[src/rtl/mem_indirect_sequencer.sv]
// ---------------------------------------------------------------------------
// mem_indirect_sequencer
//
// Purpose:
//   Runs the multi-cycle access sequence of a memory-indirect instruction
//   (LWi, SWi, Add-to-memory) on a single-ported data memory while the
//   pipeline is frozen. busy holds the freeze; done (or err on an ack
//   timeout) tells the hazard logic it may release it.
//
//   LWi : read ptr = mem[base]; read mem[ptr]; result = that word, wb_en
//   SWi : read ptr = mem[base]; write mem[ptr] = operand; result = ptr
//   Add : read mem[base]; write mem[base] = word + operand; result = sum
//
// Ports:
//   clk        rising-edge clock
//   rest       asynchronous reset, active low
//   start      op request from the MEM stage, sampled only when idle
//   op_code    2=LWi, 1=SWi, 0=Add, 3=none
//   base_addr  effective address (rs+imm)
//   operand    rt value (store data for SWi, addend for Add)
//   busy       high while an op is in flight (pipeline freeze)
//   done       one-cycle pulse, op finished successfully
//   err        one-cycle pulse, op aborted on ack timeout
//   result     LWi word / Add sum / SWi pointer, held until next success
//   wb_en      one-cycle pulse with done for LWi (write result to rt)
//   mem_req    memory request, held until mem_ack
//   mem_we     1=write, 0=read, valid while mem_req
//   mem_addr   memory address, valid while mem_req
//   mem_wdata  write data, valid while mem_req && mem_we
//   mem_rdata  read data, valid when mem_ack is high on a read
//   mem_ack    access complete
// ---------------------------------------------------------------------------
module mem_indirect_sequencer #(
  parameter int ADDR_W  = 32,
  parameter int DATA_W  = 32,
  parameter int TIMEOUT = 64
) (
  input  logic              clk,
  input  logic              rest,
  input  logic              start,
  input  logic [1:0]        op_code,
  input  logic [ADDR_W-1:0] base_addr,
  input  logic [DATA_W-1:0] operand,
  output logic              busy,
  output logic              done,
  output logic              err,
  output logic [DATA_W-1:0] result,
  output logic              wb_en,
  output logic              mem_req,
  output logic              mem_we,
  output logic [ADDR_W-1:0] mem_addr,
  output logic [DATA_W-1:0] mem_wdata,
  input  logic [DATA_W-1:0] mem_rdata,
  input  logic              mem_ack
);

  typedef enum logic [2:0] {IDLE, RD_PTR, RD_DAT, WR, FIN} state_t;

  localparam logic [1:0] OP_ADD  = 2'd0;
  localparam logic [1:0] OP_SWI  = 2'd1;
  localparam logic [1:0] OP_LWI  = 2'd2;
  localparam logic [1:0] OP_NONE = 2'd3;

  localparam int               CNT_W    = $clog2(TIMEOUT + 1);
  localparam logic [CNT_W-1:0] CNT_LAST = CNT_W'(TIMEOUT - 1);

  state_t            state;
  logic [1:0]        op_q;
  logic [DATA_W-1:0] operand_q;
  logic [DATA_W-1:0] hold_q;
  logic [CNT_W-1:0]  wait_cnt;
  logic [DATA_W-1:0] sum;

  // Add-to-memory sum; the carry out is deliberately dropped.
  always_comb begin
    sum = mem_rdata + operand_q;
  end

  // Sequencer. Every access state raises mem_req one cycle after entry, so
  // mem_req is always low for at least one cycle between accesses and the
  // address/we/wdata registers are already settled when it rises. The value
  // destined for result is kept in hold_q and only committed on success, so
  // an aborted op leaves result untouched.
  always_ff @(posedge clk or negedge rest) begin
    if (!rest) begin
      state     <= IDLE;
      op_q      <= OP_NONE;
      operand_q <= '0;
      hold_q    <= '0;
      wait_cnt  <= '0;
      busy      <= 1'b0;
      done      <= 1'b0;
      err       <= 1'b0;
      wb_en     <= 1'b0;
      result    <= '0;
      mem_req   <= 1'b0;
      mem_we    <= 1'b0;
      mem_addr  <= '0;
      mem_wdata <= '0;
    end else begin
      done  <= 1'b0;
      err   <= 1'b0;
      wb_en <= 1'b0;
      case (state)
        IDLE: begin
          if (start && op_code != OP_NONE) begin
            op_q      <= op_code;
            operand_q <= operand;
            mem_addr  <= base_addr;
            mem_we    <= 1'b0;
            busy      <= 1'b1;
            state     <= (op_code == OP_ADD) ? RD_DAT : RD_PTR;
          end
        end

        RD_PTR, RD_DAT, WR: begin
          if (!mem_req) begin
            mem_req  <= 1'b1;
            wait_cnt <= '0;
          end else if (mem_ack) begin
            mem_req <= 1'b0;
            case (state)
              RD_PTR: begin
                hold_q   <= mem_rdata;
                mem_addr <= ADDR_W'(mem_rdata);
                if (op_q == OP_SWI) begin
                  mem_we    <= 1'b1;
                  mem_wdata <= operand_q;
                  state     <= WR;
                end else begin
                  state <= RD_DAT;
                end
              end
              RD_DAT: begin
                if (op_q == OP_LWI) begin
                  result <= mem_rdata;
                  done   <= 1'b1;
                  wb_en  <= 1'b1;
                  state  <= FIN;
                end else begin
                  hold_q    <= sum;
                  mem_we    <= 1'b1;
                  mem_wdata <= sum;
                  state     <= WR;
                end
              end
              default: begin
                mem_we <= 1'b0;
                result <= hold_q;
                done   <= 1'b1;
                state  <= FIN;
              end
            endcase
          end else if (wait_cnt == CNT_LAST) begin
            // Memory never answered: give up and return to idle with err.
            mem_req <= 1'b0;
            mem_we  <= 1'b0;
            err     <= 1'b1;
            busy    <= 1'b0;
            state   <= IDLE;
          end else begin
            wait_cnt <= wait_cnt + 1'b1;
          end
        end

        FIN: begin
          busy  <= 1'b0;
          state <= IDLE;
        end

        default: begin
          busy    <= 1'b0;
          mem_req <= 1'b0;
          mem_we  <= 1'b0;
          state   <= IDLE;
        end
      endcase
    end
  end

endmodule

[config.mk]
export PLATFORM = ihp-sg13g2
export DESIGN_NAME = mem_indirect_sequencer
export DESIGN_NICKNAME = d
export VERILOG_FILES = /design/src/rtl/mem_indirect_sequencer.sv
export SDC_FILE = /design/constraint.sdc
export NUM_CORES = 1
export LEC_CHECK = 0
export ABC_AREA = 1
export ABC_CLOCK_PERIOD_IN_PS = 6250
export BUFFER_PORTS_ARGS = -buffer_cell sg13g2_buf_4
export CORE_MARGIN = 18
export CORE_UTILIZATION = 60
export CTS_CLUSTER_SIZE = 6
export DETAILED_ROUTE_END_ITERATION = 12
export PLACE_DENSITY = 0.91
export SYNTH_ARGS = -nofsm -noshare
export SYNTH_HDL_FRONTEND = slang
export SYNTH_SLANG_ARGS = --single-unit
export TNS_END_PERCENT = 1
[constraint.sdc]
create_clock -name clk -period 6.25 [get_ports clk]
set_clock_uncertainty 0.2 [all_clocks]
set_input_delay 0.625 -clock clk [delete_from_list [all_inputs] [get_ports clk]]
set_output_delay 0.625 -clock clk [all_outputs]
set_load 0.03 [all_outputs]
[ihp-sg13g2_excerpts/config.mk]
# From ihp-sg13g2/config.mk (excerpt)
# The design's config.mk overrides what is set with ?=.
export DONT_USE_CELLS += \
sg13g2_lgcp_1 \
sg13g2_sighold \
sg13g2_slgcp_1 \
sg13g2_dfrbp_2
export CORE_MARGIN ?= 17.5
export PLACE_DENSITY ?= 0.65
export MIN_ROUTING_LAYER    ?= Metal2
export MAX_ROUTING_LAYER    ?= Metal5
[ihp-sg13g2_excerpts/tech.lef]
# From ihp-sg13g2/lef/sg13g2_tech.lef (excerpt)
LAYER Metal1
  TYPE ROUTING ;
  DIRECTION HORIZONTAL ;
  PITCH 0.42 ;
  WIDTH 0.16 ;
END Metal1
LAYER Metal2
  TYPE ROUTING ;
  DIRECTION VERTICAL ;
  PITCH 0.48 ;
  WIDTH 0.20 ;
END Metal2
LAYER Metal3
  TYPE ROUTING ;
  DIRECTION HORIZONTAL ;
  PITCH 0.42 ;
  WIDTH 0.20 ;
END Metal3
LAYER Metal4
  TYPE ROUTING ;
  DIRECTION VERTICAL ;
  PITCH 0.48 ;
  WIDTH 0.20 ;
END Metal4
LAYER Metal5
  TYPE ROUTING ;
  DIRECTION HORIZONTAL ;
  PITCH 0.42 ;
  WIDTH 0.20 ;
END Metal5
# From ihp-sg13g2/lef/sg13g2_stdcell.lef (excerpt)
SITE CoreSite
  CLASS CORE ;
  SIZE 0.48 BY 3.78 ;
END CoreSite
[ihp-sg13g2_excerpts/setRC.tcl]
# From ihp-sg13g2/setRC.tcl (excerpt)
# kohm/um and pF/um, for estimates until the routed wires are extracted.
set_layer_rc -layer Metal2 -resistance 2.53519E-03 -capacitance 1.69121E-04
set_layer_rc -layer Metal3 -resistance 1.54329E-03 -capacitance 1.82832E-04
set_layer_rc -layer Metal4 -resistance 6.31424E-04 -capacitance 1.66454E-04
set_layer_rc -layer Metal5 -resistance 6.84051E-04 -capacitance 8.57431E-05
set_wire_rc -signal -resistance 2.07259E-03 -capacitance 1.73072E-04
set_wire_rc -clock -resistance 2.48603E-03 -capacitance 1.44812E-04
[ihp-sg13g2_excerpts/cells.lib]
/* Excerpt of the cell library that the flow read, with its values unchanged. It holds, for a
   selection of cell families, the type with the most instances after synthesis (run 1). Some cells
   of the worst setup path after synthesis (run 1) are included. Some of that path's arcs have their
   delay table, in full. Further tables are examples, with their first few index points only. Other
   cells, attributes and tables are omitted. */
/* ihp-sg13g2/lib/sg13g2_stdcell_typ_1p20V_25C.lib */
library (sg13g2_stdcell_typ_1p20V_25C) {
  delay_model : table_lookup;
  capacitive_load_unit (1,pf);
  leakage_power_unit : "1pW";
  time_unit : "1ns";
  voltage_unit : "1V";
  input_threshold_pct_fall : 50;
  input_threshold_pct_rise : 50;
  nom_temperature : 25;
  nom_voltage : 1.2;
  output_threshold_pct_fall : 50;
  output_threshold_pct_rise : 50;
  slew_lower_threshold_pct_fall : 20;
  slew_lower_threshold_pct_rise : 20;
  slew_upper_threshold_pct_fall : 80;
  slew_upper_threshold_pct_rise : 80;
  operating_conditions (sg13g2_stdcell_typ_1p20V_25C) {
    process : 1;
    temperature : 25;
    voltage : 1.2;
  }
  power_lut_template (POWER_7x7ds1) {
    variable_1 : input_transition_time;
    variable_2 : total_output_net_capacitance;
  }
  lu_table_template (TIMING_DELAY_7x7ds1) {
    variable_1 : input_net_transition;
    variable_2 : total_output_net_capacitance;
  }
  power_lut_template (passive_POWER_7x1ds1) {
    variable_1 : input_transition_time;
  }
  cell (sg13g2_a21oi_1) {
    area : 9.072;
    cell_leakage_power : 114.477;
    pin (Y) {
      direction : "output";
      function : "!((A1*A2)+B1)";
      max_capacitance : 0.3;
      timing () {
        related_pin : "A1";
        timing_sense : negative_unate;
        timing_type : combinational;
        cell_rise (TIMING_DELAY_7x7ds1) {
          index_1 ("0.0186, 0.0966, 0.174, 0.3294, 0.6408, 1.263, 2.5074");
          index_2 ("0.001, 0.0234, 0.039, 0.0648, 0.108, 0.18, 0.3");
          values ( \
            "0.0469102, 0.178703, 0.268736, 0.417645, 0.666346, 1.08112, 1.77306", \
            "0.0726478, 0.211162, 0.301619, 0.450773, 0.700058, 1.11469, 1.80719", \
            "0.0867366, 0.238452, 0.33006, 0.479457, 0.728737, 1.14493, 1.8359", \
            "0.104241, 0.286579, 0.384197, 0.536899, 0.787412, 1.20277, 1.8944", \
            "0.123357, 0.362764, 0.476565, 0.644055, 0.90416, 1.32262, 2.015", \
            "0.142695, 0.469674, 0.613915, 0.814119, 1.10644, 1.5496, 2.25152", \
            "0.167298, 0.610371, 0.806202, 1.06678, 1.42268, 1.93598, 2.69387" \
          );
        }
      }
      internal_power () {
        related_pin : "B1";
        rise_power (POWER_7x7ds1) {
          index_1 ("0.0186, 0.0966, 0.174");
          index_2 ("0.001, 0.0234, 0.039");
          values ( \
            "0.00220478, 0.00264468, 0.0026041", \
            "0.00214634, 0.00240001, 0.00244723", \
            "0.00229774, 0.00232475, 0.00238325" \
          );
        }
      }
    }
    pin (A1) {
      direction : "input";
      capacitance : 0.00301392;
    }
    pin (A2) {
      direction : "input";
      capacitance : 0.00304949;
    }
    pin (B1) {
      direction : "input";
      capacitance : 0.00287829;
    }
  }
  cell (sg13g2_dfrbpq_1) {
    area : 48.9888;
    cell_leakage_power : 510.516;
    pin (Q) {
      direction : "output";
      function : "IQ";
      max_capacitance : 0.3;
    }
    pin (CLK) {
      direction : "input";
      capacitance : 0.00276968;
      internal_power () {
        rise_power (passive_POWER_7x1ds1) {
          index_1 ("0.0186, 0.0966");
          values ( \
            "0.0110468, 0.0106605" \
          );
        }
      }
    }
    pin (D) {
      direction : "input";
      capacitance : 0.00141962;
    }
    pin (RESET_B) {
      direction : "input";
      capacitance : 0.00508666;
    }
    ff (IQ,IQN) {
      clear : "RESET_B'";
      clocked_on : "CLK";
      next_state : "D";
    }
  }
  cell (sg13g2_inv_1) {
    area : 5.4432;
    cell_leakage_power : 63.0032;
    pin (Y) {
      direction : "output";
      function : "!(A)";
      max_capacitance : 0.3;
    }
    pin (A) {
      direction : "input";
      capacitance : 0.00286745;
    }
  }
  cell (sg13g2_nand3_1) {
    area : 9.072;
    pin (Y) {
      direction : "output";
      function : "!(A*B*C)";
      max_capacitance : 0.3;
      timing () {
        related_pin : "A";
        timing_sense : negative_unate;
        timing_type : combinational;
        cell_fall (TIMING_DELAY_7x7ds1) {
          index_1 ("0.0186, 0.0966, 0.174, 0.3294, 0.6408, 1.263, 2.5074");
          index_2 ("0.001, 0.0234, 0.039, 0.0648, 0.108, 0.18, 0.3");
          values ( \
            "0.0439296, 0.180243, 0.273306, 0.426913, 0.684112, 1.11264, 1.82685", \
            "0.0694206, 0.217081, 0.310674, 0.464647, 0.722055, 1.15111, 1.86538", \
            "0.0856332, 0.252329, 0.347774, 0.502035, 0.759518, 1.18809, 1.90242", \
            "0.108146, 0.311207, 0.416124, 0.575859, 0.834069, 1.2623, 1.97746", \
            "0.140848, 0.401689, 0.527262, 0.708536, 0.98259, 1.41476, 2.12781", \
            "0.187646, 0.531913, 0.692326, 0.915855, 1.23504, 1.70455, 2.43509", \
            "0.254861, 0.712685, 0.926169, 1.21319, 1.61689, 2.17871, 2.99382" \
          );
        }
      }
    }
    pin (A) {
      direction : "input";
      capacitance : 0.00287977;
    }
    pin (B) {
      direction : "input";
      capacitance : 0.00300949;
    }
    pin (C) {
      direction : "input";
      capacitance : 0.00297917;
    }
  }
}
== Word level (Yosys, flattened, before mapping) ==
Cells that the tools add are included.
W data, S select, Z words.

* Add/sub/neg operators: 2
* Equal/unequal tests: 22
* Muxes and demuxes: 52
* Bitwise gates (word level): 2
* Reductions and logical operators: 16

{| class="wikitable"
|+ Operator list
! operator !! count
|-
| $pmux W32 S2 || 4
|-
| $mux W32 || 7
|-
| $add A32 B32 Y32 || 1
|-
| $mux W1 || 25
|-
| $ne A2 B2 Y1 const B || 12
|-
| $mux W7 || 3
|-
| $mux W3 || 5
|-
| $reduce_and A5 Y1 || 3
|-
| $pmux W3 S2 || 2
|-
| $reduce_and A6 Y1 || 2
|-
| $ne A4 B4 Y1 const B || 2
|-
| $pmux W1 S2 || 4
|-
| $add A7 B1 Y7 const B || 1
|-
| $eq A7 B6 Y1 const B || 1
|-
| $eq A3 B2 Y1 const B || 2
|-
| $reduce_and A3 Y1 || 2
|-
| $reduce_and A4 Y1 || 1
|-
| $reduce_bool A2 Y1 || 2
|-
| $eq A3 B1 Y1 const B || 1
|-
| $eq A3 B3 Y1 const B || 1
|-
| $logic_not A3 Y1 || 1
|-
| $ne A3 B3 Y1 const B || 1
|-
| $pmux W1 S3 || 1
|-
| $reduce_or A3 Y1 || 1
|-
| 8 further kinds || 9
|}

* Register bits after elaboration: 178
* Bits of input ports: 102
* Output and inout bits: 102
* Word-level logic and storage cells: 108

== Logic depth before layout (Yosys ltp) ==
Gate-level depths: netlist (run 1).

* Word-level depth: 6
* Gate-level depth with buffers: 36
* Gate-level depth less buffers: 36

== Least setup slack after synthesis (run 1) ==
OpenSTA, ideal clock, no wires.

* Kind: input port to flip-flop
* Start: input mem_rdata[0]
* End: register mem_wdata[30]
* Setup time: 0.123 ns
* Arrival: 2.764 ns
* Required time: 5.927 ns
* Slack: 3.163 ns
* Stages: 32
* Buffers on the path: 0
* Cells stage by stage: nand2_2 o21ai_1 nand2_2 nand3_1 nand3b_1 nand2b_2 nand3_1 nand2b_2 nand3_1 nand2b_2 nand3_1 nand2_2 nand3_1 nand2_2 nand3_1 nand2_2 nand3_1 nand2_2 nand3_1 nand2_2 nand3_1 nand2_2 nand3_1 nand2_2 nand2_2 nand2_2 nand2_2 nand2_2 nand2_2 nand3_1 nand3_1 a21oi_1

* Cells in the longest elaborated chain, start to end: 3

{| class="wikitable"
|+ Ends and longest elaborated chain
! item !! RTL line !! RTL
|-
| start, declared || 53 || <nowiki>input logic [DATA_W-1:0] mem_rdata,</nowiki>
|-
| $add A32 B32 Y32 || 76 || <nowiki>sum = mem_rdata + operand_q;</nowiki>
|-
| $mux W32 || 135 || <nowiki>if (op_q == OP_LWI) begin</nowiki>
|-
| $pmux W32 S2 || 122 || <nowiki>case (state)</nowiki>
|-
| end signal, assigned || 128 || <nowiki>mem_wdata <= operand_q;</nowiki>
|-
| end signal, assigned || 143 || <nowiki>mem_wdata <= sum;</nowiki>
|-
| end, declared || 52 || <nowiki>output logic [DATA_W-1:0] mem_wdata,</nowiki>
|}

Every way passes these cells. The select of a mux whose other input is x is not followed.
A chain may end at the register's enable or synchronous reset.

== Worst setup path in the final report (run 1) ==
Same ends and word-level chain as after synthesis.

== Cells and area after synthesis (run 1), for the excerpt's cell types ==
{| class="wikitable"
|+ Cells by type
! cell !! count !! area of all instances (um^2)
|-
| inv_1 || 182 || 990.7
|-
| dfrbpq_1 || 178 || 8720.0
|-
| a21oi_1 || 178 || 1614.8
|-
| nand3_1 || 44 || 399.2
|-
| other types (22) || 618 || 5337.6
|-
| total || 1200 || 17062.2
|}

== Cell delays on the worst setup path before layout (run 1) ==
OpenSTA, ideal clock, no wires.

* Kind: input port to flip-flop
* Input arrival: 0.6250 ns

{| class="wikitable"
|+ Arcs
! cell !! arc !! edges !! input slew (ns) !! load capacitance (pF) !! arc delay (ns) !! arrival at the output (ns)
|-
| nand2_2 || A -> Y || rise -> fall || 0.0000 || 0.0118 || 0.0453 || 0.6703
|-
| o21ai_1 || A1 -> Y || fall -> rise || 0.0490 || 0.0057 || 0.1111 || 0.7814
|-
| nand2_2 || A -> Y || rise -> fall || 0.0942 || 0.0057 || 0.0604 || 0.8417
|-
| nand3_1 || A -> Y || fall -> rise || 0.0432 || 0.0060 || 0.0487 || 0.8904
|-
| nand3b_1 || B -> Y || rise -> fall || 0.0551 || 0.0084 || 0.1140 || 1.0044
|-
| nand2b_2 || B -> Y || fall -> rise || 0.0980 || 0.0059 || 0.0486 || 1.0530
|-
| nand3_1 || A -> Y || rise -> fall || 0.0378 || 0.0084 || 0.0961 || 1.1491
|-
| nand2b_2 || B -> Y || fall -> rise || 0.0949 || 0.0059 || 0.0479 || 1.1970
|-
| nand3_1 || A -> Y || rise -> fall || 0.0372 || 0.0084 || 0.0959 || 1.2929
|-
| nand2b_2 || B -> Y || fall -> rise || 0.0982 || 0.0059 || 0.0486 || 1.3415
|-
| nand3_1 || A -> Y || rise -> fall || 0.0378 || 0.0084 || 0.0960 || 1.4374
|-
| nand2_2 || A -> Y || fall -> rise || 0.0947 || 0.0059 || 0.0481 || 1.4856
|-
| [8 not listed] || -- || -- || -- || -- || -- || --
|-
| nand3_1 || A -> Y || rise -> fall || 0.0374 || 0.0084 || 0.0958 || 2.1578
|-
| nand2_2 || A -> Y || fall -> rise || 0.0950 || 0.0088 || 0.0539 || 2.2117
|-
| nand3_1 || A -> Y || rise -> fall || 0.0427 || 0.0055 || 0.0799 || 2.2916
|-
| nand2_2 || A -> Y || fall -> rise || 0.0739 || 0.0121 || 0.0538 || 2.3454
|-
| nand2_2 || A -> Y || rise -> fall || 0.0447 || 0.0083 || 0.0520 || 2.3974
|-
| nand2_2 || A -> Y || fall -> rise || 0.0420 || 0.0088 || 0.0386 || 2.4360
|-
| nand2_2 || A -> Y || rise -> fall || 0.0408 || 0.0083 || 0.0508 || 2.4868
|-
| nand2_2 || A -> Y || fall -> rise || 0.0425 || 0.0088 || 0.0387 || 2.5255
|-
| nand2_2 || A -> Y || rise -> fall || 0.0351 || 0.0057 || 0.0429 || 2.5684
|-
| nand3_1 || A -> Y || fall -> rise || 0.0352 || 0.0031 || 0.0371 || 2.6055
|-
| nand3_1 || B -> Y || rise -> fall || 0.0350 || 0.0061 || 0.0899 || 2.6954
|-
| a21oi_1 || A1 -> Y || fall -> rise || 0.0758 || 0.0014 || 0.0683 || 2.7637
|}

* Arrival: 2.7637 ns
* Required time: 5.9268 ns
* Slack: 3.1631 ns

==> metrics.yaml, run 1 <==
timing:
  grt_setup_unrepaired: "false"
  fin_crit_sh_pct: 52.1
  drv_fanout: 1
  finalHoldViolCount: 0
  fin_crit_ns: 3.26
  setup_viol: 0
  fin_setup_tns_ns: 0
  drv_slew: 0
  setup_ws_ns: 2.99
  clock.fmax_mhz: 307
  slew_headroom_pct: 78.3
  worstMarginPinSlew_ns: 0.545
worst_setup_path:
  cp-end-kind: "register"
  rr_startpoint: "operand_q[1]"
  critPathMostFrequentCell: "nand2_2"
  worstPathArrival_ns: 3.31
  slowest_delay_ns: 0.15
  ff2ff_path_depth: 36
  crit_family: "simple AND/OR/NAND/NOR gates"
  cp_max_fo: 3
  regToRegEndpoint: "hold_q[31]"
  cp_slowest_cell: "nand3b_1"
  r2r_slack_ns: 3.08
  crit_buf_inv: 1
  startpoint_type: "input port"
  crit_required_ns: 6.30
  crit_type: "in2reg"
clock_network:
  clk_latency_ns: 0.37
  cts_root_buffer: "buf_8"
  cts_buffer_depth: 3
  ctsResizeCount: 0
  clk_pin_slew_worst_paths_ns: 0.03
  cts.sinks: 178
  cts_setup_buffers: 0
  htree_levels: 5
  cts_made_buffers: 49
  holdBufCountCts: 0
  cts_tree: "done"
outcome:
  violations: "max-fanout violations"
  status: "finished, violations left"
floorplanning:
  tap_cells: 0
  rows: 44
  initial_utilization_pct: 61.1
  die_h_um: 205
  die-area_sq_um: 41900
  core_area_sq_um: 27900
  io-pin-count: 204
  fp.dieW_um: 205
routing:
  via_per_inst: 6.26
  drc_errors: 0
  firstDrtPassIters: 5
  wire_per_inst_um: 26.1
  wl_mm: 39.5
  drt-initial-drc-count: 620
  vias: 9470
  final_antenna_net_count: 0
final_layout:
  layout_common_cells: "203 x buf_4, 196 x inv_1, 178 x a21oi_1, 178 x dfrbpq_1, 171 x nand2_1"
  nets: 1602
  final_area_sq_um: 21900
  antenna_cells: 0
  syn_to_final_growth_pct: 28.4
  drive_above_1_share_pct: 19.2
  layout_commonest_cell: "buf_4"
  stdcell_count: 1512
  num-fill-cells: 1144
grt:
  busiest_layer: "Metal2"
  grt_max_degree: 17
  grtUsagemetal4_pct: 0.170
  grt_util_metal2_pct: 33.1
  grt_antenna_before_repair: 0
  gr-total-overflow: 0
  metal3_usage_pct: 18.0
  grt_pass1_vias: 8914
  grt_pass1_wl_mm: 60.3
  grt.total_usage_pct: 12.4
synthesis:
  synthCells: 1200
  ys.flop_type: "dfrbpq_1"
  syn_nets: 1302
  yosysWarnings: 1
  ys_ff_latch: 178
  synth.cell_area_sq_um: 17100
  avgSynthCellArea_sq_um: 14.2
  yosysUniqueCellTypes: 26
  seq_area_frac_synth_pct: 51.1
pwr:
  power_density_nw_per_um2: 248
  p_leak_uw: 0.561
  peakVddDrop_mv: 7.94
  p_total_uw: 5440
hold_path:
  hold_path_depth: 2
  hp-class: "reg2reg"
  worstHoldStart: "wait_cnt[6]"
  holdPathEnd: "wait_cnt[6]"
placed_design:
  place_area_sq_um: 20300
  dp_hpwl_mm: 30.7
  io_buffers: 203
  pre_cts_slack_ns: 2.67
  dp.cells: 1449
  globalplace.congestion: 0.506
run:
  cap_violations: 0
## kinds of logic after synthesis
logic type | Yosys count | share of synthesized area (%)
AND/OR/NAND/NOR | 436 | 20.6
AO/OA/AOI/OAI | 326 | 18.0
buffers and inverters | 243 | 8.50
flip-flops | 178 | 51.1
multiplexers | 15 | 1.60
XOR/XNOR | 2 | 0.170
## final cells by class
type	instances	area (sq um)	area share, %
Clock inverter	14	76.2	0.348
Clock buffer	49	1500	6.87
Timing Repair Buffer	309	3720	17.0
Inverter	183	998	4.55
Multi-Input combinational cell	779	6890	31.5
Sequential cell	178	8720	39.8
## report_power, final
| group | switching [uW] | internal (uW) | total (uW) |
|---|---|---|---|
| clock | 368 | 766 | 1130 |
| sequential | 205 | 2190 | 2400 |
| combinational | 1180 | 727 | 1910 |
## registers in the layout, summed over array words and instances, names as in the netlist
signal     count
wb_en          1
wait_cnt       7
mem_wdata     32
mem_we         1
mem_req        1
result        32
busy           1
hold_q        32
operand_q     32
err            1
op_q           2
done           1
state          3
mem_addr      32
## metrics by stage
stage	hold WS [ns]	utilization (%)
after floorplan	0.0465	-
after global placement	0.0546	72.8
after detailed placement	0.0644	72.8
after CTS	0.0723	78.4
after global routing	0.0955	78.4
final	0.0700	78.4
## layer usage
layer | vias up | wire (um)
Metal3 | 376 | 16200
Metal1 | 4679 | -
Metal2 | 4406 | 21200
Metal4 | 9 | 2120
Metal5 | - | 46
## how the worst max path moves through the flow
| stage | from | endpoint | slack, ns | depth (start not counted) |
|---|---|---|---|---|
| 2_1_floorplan | mem_rdata[0] | mem_wdata[30] | 3.16 | 32 |
| 3_3_place_gp | mem_rdata[0] | hold_q[30] | 2.80 | 33 |
| 3_5_place_dp | mem_rdata[0] | mem_wdata[30] | 2.67 | 33 |
| 4_1_cts | mem_rdata[0] | mem_wdata[30] | 3.04 | 33 |
| 5_1_grt | mem_rdata[0] | mem_wdata[30] | 2.75 | 33 |
| 6_report | mem_rdata[0] | mem_wdata[30] | 2.99 | 33 |
## worst reg2reg max path: cells and delay by family (launching register included)
| family | cells | stage delay [ns] |
|---|---|---|
| and+or+nand+nor | 33 | 2.39 |
| DFF | 1 | 0.22 |
| buffers and inverters | 1 | 0.08 |
| AOI/OAI and AO/OA | 2 | 0.17 |
## cells in the mapped netlist, types with 2 or more instances
library cell / n / share of area [%]
dfrbpq_1: 178 / 51
nand2_1: 171 / 7.3
inv_1: 182 / 5.8
mux2_1: 15 / 1.6
nand2b_2: 3 / 0.26
a22oi_1: 58 / 3.7
nor2b_1: 7 / 0.37
o21ai_1: 88 / 4.7
buf_1: 59 / 2.5
and2_1: 2 / 0.11
nand2_2: 33 / 2.1
nor4_1: 3 / 0.19
nor2_1: 146 / 6.2
nand3b_1: 15 / 1.1
a21oi_1: 178 / 9.5
nand3_1: 44 / 2.3
nor3_1: 6 / 0.32
nand2b_1: 4 / 0.21
Power figures use the tool's default switching activity.
==> run 2, diff against run 1 <==
- ABC_AREA: 1 -> 0
- ABC_CLOCK_PERIOD_IN_PS: 6250 -> 3000
- CORE_UTILIZATION: 60 -> 57
- PLACE_DENSITY: 0.91 -> 0.86
- clock period: 6.25 -> 3 ns (I/O delays scaled with it)
==> metrics.yaml, run 2 <==
outcome:
  status: "finished, violations left"
  violations: "max-fanout violations, negative setup slack"
worst_setup_path:
  critPathMostFrequentCell: "o21ai_1"
  worstPathArrival_ns: 3.21  # -0.10 ns
  cp_max_fo: 8  # +5
  ff2ff_path_depth: 21  # -42%
  cp-end-kind: "register"
  regToRegEndpoint: "mem_wdata[28]"
  crit_required_ns: 3.05  # -3.25 ns
  cp_slowest_cell: "dlygate4sd3_1"
  crit_type: "in2reg"
  crit_buf_inv: 4  # +3
  crit_family: "compound AO/OA/AOI/OAI gates"
  startpoint_type: "input port"
  slowest_delay_ns: 0.35  # +0.20 ns
  rr_startpoint: "operand_q[0]"
  worstPathCellList: "dlygate4sd3_1 -> buf_4 -> o21ai_1 -> a21oi_1 -> nor2_1 -> nor2_1 -> and3_1 -> o21ai_1 -> and2_1 -> a221oi_1 -> buf_2 -> nor3_2 -> a221oi_1 -> or3_1 -> a21oi_2 -> o21ai_1 -> buf_1 -> a21o_1 -> a21o_1 -> xnor2_1 -> or4_1 -> nand3_1"
  r2r_slack_ns: -0.15  # -3.23 ns
floorplanning:
  tap_cells: 0  # unchanged
  fp.dieW_um: 217  # +5.9%
  die_h_um: 217  # +5.9%
  io-pin-count: 204  # unchanged
  initial_utilization_pct: 58.1  # -3.0 points
  die-area_sq_um: 47000  # +12%
  rows: 47  # +6.8%
  core_area_sq_um: 32100  # +15%
synthesis:
  syn_nets: 1328  # +2.0%
  avgSynthCellArea_sq_um: 15.2  # +6.8%
  yosysWarnings: 1  # unchanged
  synthCells: 1226  # +2.2%
  yosysMostFrequentCell: "dfrbpq_1"
  ys.flop_type: "dfrbpq_1"
  yosysUniqueCellTypes: 32  # +23%
  synth.cell_area_sq_um: 18600  # +9.1%
  synthTopCellsByCount: "178 x dfrbpq_1, 141 x nand2_1, 129 x nor2_1"
  synth_area_leaders: "dfrbpq_1 47%, xnor2_1 6.4%, o21ai_1 6.2%"
  synth.top_cell.area_share_pct: 46.8  # -4.3 points
  seq_area_frac_synth_pct: 46.8  # -4.3 points
  synth_area_leader_cell: "dfrbpq_1"
  ys_ff_latch: 178  # unchanged
hold_path:
  hp-class: "in2reg"
  hold_path_depth: 5  # +3
  worstHoldStart: "start"
  holdPathEnd: "busy"
final_layout:
  antenna_cells: 0  # unchanged
  layout_commonest_cell: "buf_4"
  syn_to_final_growth_pct: 34.3
  final_area_sq_um: 25000  # +14%
  nets: 1723  # +7.6%
  layout_common_cells: "203 x buf_4, 177 x dfrbpq_1, 162 x buf_1, 141 x nand2_1"
  drive_above_1_share_pct: 16.9  # -2.3 points
run:
  cap_violations: 0  # unchanged
timing:
  clock.fmax_mhz: 317
  fin_setup_tns_ns: -1.01  # -1.01 ns
  hold_ws_ns: 0.0415  # -0.0285 ns
  finalHoldViolCount: 0  # unchanged
  drv_fanout: 1  # unchanged
  setup_viol: 10  # +10
  fin_crit_sh_pct: 105
  drv_slew: 0  # unchanged
  worstMarginPinSlew_ns: 0.484  # -0.0609 ns
  slew_headroom_pct: 80.7  # +2.4 points
  setup_ws_ns: -0.157  # -3.15 ns
  fin_crit_ns: 3.16
  grt_setup_unrepaired: "true"
routing:
  via_per_inst: 6.25  # -0.16%
  firstDrtPassIters: 4  # -1
  wire_per_inst_um: 28.4  # +8.7%
  wl_metal3_mm: 18.5  # +14%
  final_antenna_net_count: 0  # unchanged
  drc_errors: 0  # unchanged
  vias: 10200  # +7.8%
  wl_metal4_mm: 3.14  # +48%
  drt-initial-drc-count: 675  # +8.9%
  wl_mm: 46.4  # +17%
  metal2_length_mm: 24.7  # +17%
clock_network:
  cts_made_buffers: 49  # unchanged
  cts_root_buffer: "buf_8"
  htree_levels: 5  # unchanged
  cts_buffer_depth: 3  # unchanged
  clk_pin_slew_worst_paths_ns: 0.03  # about the same
  cts.sinks: 178  # unchanged
  clk_latency_ns: 0.37  # about the same
  cts_tree: "done"
pwr:
  peakVddDrop_mv: 6.59  # -17%
  power_density_nw_per_um2: 487  # +96%
  p_leak_uw: 0.683  # +22%
grt:
  grt_antenna_before_repair: 0  # unchanged
  grt_pass1_wl_mm: 71.2  # +18%
  grt.total_usage_pct: 12.9  # +0.55 points
  grt_max_degree: 17  # unchanged
  grt_pass1_vias: 9957  # +12%
  gr-total-overflow: 0  # unchanged
placed_design:
  io_buffers: 203  # unchanged
  place_area_sq_um: 21700  # +7.0%
  dp_hpwl_mm: 33.2  # +8.2%
  globalplace.congestion: 0.558  # +10%
==> run 2: routing by layer <==
layer | vias to the layer above | track usage (%) | part of all wire (%)
Metal5 | - | 0 | 0.10
Metal3 | 450 | 17.9 | 40
Metal1 | 5001 | - | -
Metal2 | 4753 | 35.0 | 53
Metal4 | 7 | 0.735 | 6.8
==> run 2: logic make-up after synthesis <==
| kind of cell | share of synthesized area (%) |
|---|---|
| AO/OA/AOI/OAI | 14.6 |
| XOR/XNOR | 8.26 |
| flip-flops | 46.8 |
| AND/OR/NAND/NOR | 20.9 |
| multiplexers | 3.12 |
| buffers and inverters | 6.34 |
==> run 2: stage by stage <==
step | worst slack (ns) | power, uW | util (%) | std cells
6_report | -0.157 | 12200 | 78.0 | 1633
5_1_grt | -0.347 | 12800 | 78.0 | 1633
4_1_cts | -0.0249 | 12000 | 77.8 | 1625
3_5_place_dp | -0.213 | 9460 | 67.8 | 1463
3_3_place_gp | -0.118 | 9300 | 67.8 | 1463
2_1_floorplan | -0.0799 | 7910 | - | 1226
==> run 2: worst max-delay path by stage <==
| stage | startpoint | cells after the start | slack, ns | endpoint |
|---|---|---|---|---|
| after detailed placement | mem_rdata[0] | 21 | -0.21 | mem_wdata[31] |
| after CTS | operand_q[3] | 20 | -0.02 | hold_q[28] |
| after global routing | operand_q[3] | 21 | -0.35 | mem_wdata[28] |
| final | mem_rdata[14] | 22 | -0.16 | mem_wdata[28] |
| after floorplan | mem_rdata[3] | 23 | -0.08 | hold_q[30] |
| after global placement | mem_rdata[0] | 21 | -0.12 | mem_wdata[31] |
==> run 2: worst register-to-register path, stage by stage (launching register included) <==
cell and delay [ns]:
dfrbpq_1 0.19, and2_1 0.10, o21ai_1 0.07, a221oi_1 0.18
buf_2 0.13, a221oi_1 0.11, o21ai_1 0.18, o21ai_1 0.10
and2_1 0.10, a221oi_1 0.17, buf_2 0.14, nor3_2 0.04
a221oi_1 0.13, or3_1 0.17, a21oi_2 0.07, o21ai_1 0.17
buf_1 0.11, a21o_1 0.11, a21o_1 0.15, xnor2_1 0.12
or4_1 0.23, nand3_1 0.06
==> run 2: what timing repair did <==
item                                    in CTS  in global routing
pin swaps                                   16                 12
hold endpoints to repair                   108                  0
hold buffers                                96                  0
endpoints found under the setup margin      10                 13
gates resized for setup                      3                  6
setup buffers                                3                  8
==> run 2: cell type report <==
type                    count  area, sq um
inverters                  32          174
fillers                  1239         7050
multi-input cells         889         8760
repair buffers            471         5780
clock buffers              49         1500
clock inverters            14         76.2
flip-flops and latches    178         8720
==> run 2: power by group <==
part | internal [uW] | switching (uW)
logic | 2020 | 2600
clock network | 1600 | 809
registers | 4630 | 526
total | 8250 | 3940
==> run 3, diff against run 2 <==
- ABC_CLOCK_PERIOD_IN_PS: 3000 -> 2880
- CORE_UTILIZATION: 57 -> 40
- PLACE_DENSITY: 0.86 -> 0.66
- clock period: 3 -> 2.88 ns (I/O delays scaled with it)
==> metrics.yaml, run 3 (synthesis gave the netlist of run 2 again) <==
clock_network:
  cts_buffer_depth: 3  # unchanged
  cts.sinks: 178  # unchanged
  cts_tree: "done"
  htree_levels: 5  # unchanged
  cts_root_buffer: "buf_8"
  cts_made_buffers: 49  # unchanged
  clk_pin_slew_worst_paths_ns: 0.03  # about the same
  clk_latency_ns: 0.37  # about the same
timing:
  setup_viol: 12  # +2
  slew_headroom_pct: 82.5  # +1.8 points
  drv_slew: 0  # unchanged
  setup_ws_ns: -0.243  # -0.0859 ns
  drv_fanout: 1  # unchanged
  finalHoldViolCount: 0  # unchanged
  fin_crit_ns: 3.12
  worstMarginPinSlew_ns: 0.438  # -0.0464 ns
  grt_setup_unrepaired: "true"
  hold_ws_ns: 0.0500  # +0.00855 ns
  clock.fmax_mhz: 320
  fin_crit_sh_pct: 108
hold_path:
  hp-class: "in2reg"
  hold_path_depth: 4  # -1
  holdPathEnd: "result[11]"
  worstHoldStart: "mem_rdata[11]"
final_layout:
  layout_common_cells: "204 x buf_4, 184 x buf_1, 177 x dfrbpq_1, 141 x nand2_1, 127 x o21ai_1"
  antenna_cells: 0  # unchanged
  layout_commonest_cell: "buf_4"
  drive_above_1_share_pct: 17.4  # +0.51 points
  nets: 1750  # +1.6%
  num-fill-cells: 2462  # +99%
  syn_to_final_growth_pct: 35.6
  stdcell_count: 1660  # +1.7%
worst_setup_path:
  cp_max_fo: 4  # -4
  startpoint_type: "register"
  worstPathArrival_ns: 3.16  # -0.05 ns
  crit_type: "reg2reg"
  crit_required_ns: 2.92  # -0.13 ns
  r2r_slack_ns: -0.24  # -0.09 ns
  rr_startpoint: "operand_q[0]"
  regToRegEndpoint: "hold_q[31]"
  cp-end-kind: "register"
  ff2ff_path_depth: 23  # +9.5%
floorplanning:
  rows: 56  # +19%
  core_area_sq_um: 45600  # +42%
  tap_cells: 0  # unchanged
  fp.dieW_um: 252  # +16%
  initial_utilization_pct: 40.8  # -17 points
  die_h_um: 252  # +16%
  io-pin-count: 204  # unchanged
  die-area_sq_um: 63400  # +35%
routing:
  final_antenna_net_count: 0  # unchanged
  drc_errors: 0  # unchanged
  via_per_inst: 5.85  # -6.4%
  wire_per_inst_um: 27.2  # -4.3%
  wl_metal4_um: 925  # -71%
  vias: 9711  # -4.9%
  metal2_length_mm: 23.3  # -6.0%
  drt-initial-drc-count: 476  # -29%
  wl_metal3_mm: 20.9  # +13%
  wl_mm: 45.1  # -2.7%
  firstDrtPassIters: 5  # +1
pwr:
  p_leak_uw: 1.48  # +120%
  power_density_nw_per_um2: 502  # +3.0%
  seq_power_share_pct: 42.1  # -0.2 points
  p_comb_share_pct: 38.0  # about the same
  switching_share_pct: 31.7  # -0.64 points
  p_int_uw: 8660  # +5.0%
  p_sw_uw: 4020  # +2.0%
  clkPwrFrac_pct: 19.9  # +0.2 points
  peakVddDrop_mv: 7.96  # +21%
grt:
  grt_pass1_vias: 10200  # +2.6%
  grt_pass1_wl_mm: 70.0  # -1.6%
  gr-total-overflow: 0  # unchanged
  grt_antenna_before_repair: 0  # unchanged
  grt_max_degree: 17  # unchanged
  grt.total_usage_pct: 9.43  # -3.5 points
placed_design:
  dp.cells: 1497  # +2.3%
  globalplace.congestion: 0.485  # -13%
  io_buffers: 203  # unchanged
  dp_hpwl_mm: 34.7  # +4.6%
run:
  cap_violations: 0  # unchanged
outcome:
  status: "finished, violations left"
  violations: "max-fanout violations, negative setup slack"
run 3: changes by cell type in the layout (fill, tap and decap cells not counted), sizes merged:
cell / delta
dlygate4sd3: -2
buf: +29
run 3: layout make-up:
cell class	instances	area, sq um	share of cell area (%)
Clock buffer	49	1500	5.96
Timing Repair Buffer	498	5980	23.7
Multi-Input combinational cell	889	8800	34.8
Sequential cell	178	8720	34.5
Inverter	32	174	0.690
Clock inverter	14	76.2	0.302
run 3: worst max path at each step:
stage / from / endpoint / cells past startpoint
after detailed placement: mem_rdata[0] / mem_wdata[31] / 24
after floorplan: mem_rdata[3] / hold_q[30] / 23
after global routing: operand_q[0] / hold_q[28] / 23
after global placement: mem_rdata[3] / hold_q[31] / 24
after CTS: operand_q[0] / hold_q[28] / 23
final: operand_q[0] / hold_q[31] / 23
run 3: layer usage:
metal,global-route usage (%),share of wire (%),vias up
Metal1,-,-,5057
Metal2,22.7,52,4440
Metal3,15.7,46,212
Metal4,0.0206,2.0,2
Metal5,0,0.022,-
run 3: power groups by stage:
| stage | Sequential [uW] | Clock (uW) | Combinational, uW |
|---|---|---|---|
| after detailed placement | 5360 | 0 | 4580 |
| after CTS | 5340 | 2540 | 4780 |
| after floorplan | 5630 | 0 | 2620 |
| after global routing | 5440 | 2650 | 5280 |
| after global placement | 5340 | 0 | 4500 |
| final | 5340 | 2520 | 4820 |
run 3: timing repair:
item | 4_1_cts | 5_1_grt
pin swaps | 12 | 7
setup buffers | 4 | 2
endpoints found under the hold margin | 98 | 0
setup endpoints to repair | 10 | 16
resized for setup | 7 | 11
hold buffers | 94 | 0
run 3: stage by stage:
| step | power (uW) | utilization [%] | setup TNS [ns] | setup slack, ns | area, sq um |
|---|---|---|---|---|---|
| 3_5_place_dp | 9940 | 48.2 | -3.56 | -0.387 | 22000 |
| 2_1_floorplan | 8240 | - | -1.19 | -0.188 | 18600 |
| 6_report | 12700 | 55.3 | -2.05 | -0.243 | 25300 |
| 3_3_place_gp | 9840 | 48.2 | -2.58 | -0.310 | 22000 |
| 5_1_grt | 13400 | 55.3 | -4.92 | -0.450 | 25300 |
| 4_1_cts | 12700 | 55.2 | -1.69 | -0.196 | 25200 |
run 3: worst max-delay path, cell delays in order (launching register included):
cell      delay [ns]
dfrbpq_2        0.19
and2_1          0.10
o21ai_1         0.07
a221oi_1        0.17
buf_2           0.13
a221oi_1        0.08
buf_2           0.11
o21ai_1         0.08
buf_2           0.11
o21ai_1         0.07
and2_1          0.09
a221oi_1        0.17
buf_2           0.13
nor3_2          0.04
a221oi_1        0.14
or3_1           0.16
a21oi_2         0.08
o21ai_1         0.17
a21o_2          0.17
buf_2           0.09
nor4_2          0.05
nor3_2          0.16
a21o_1          0.12
nand4_1         0.10
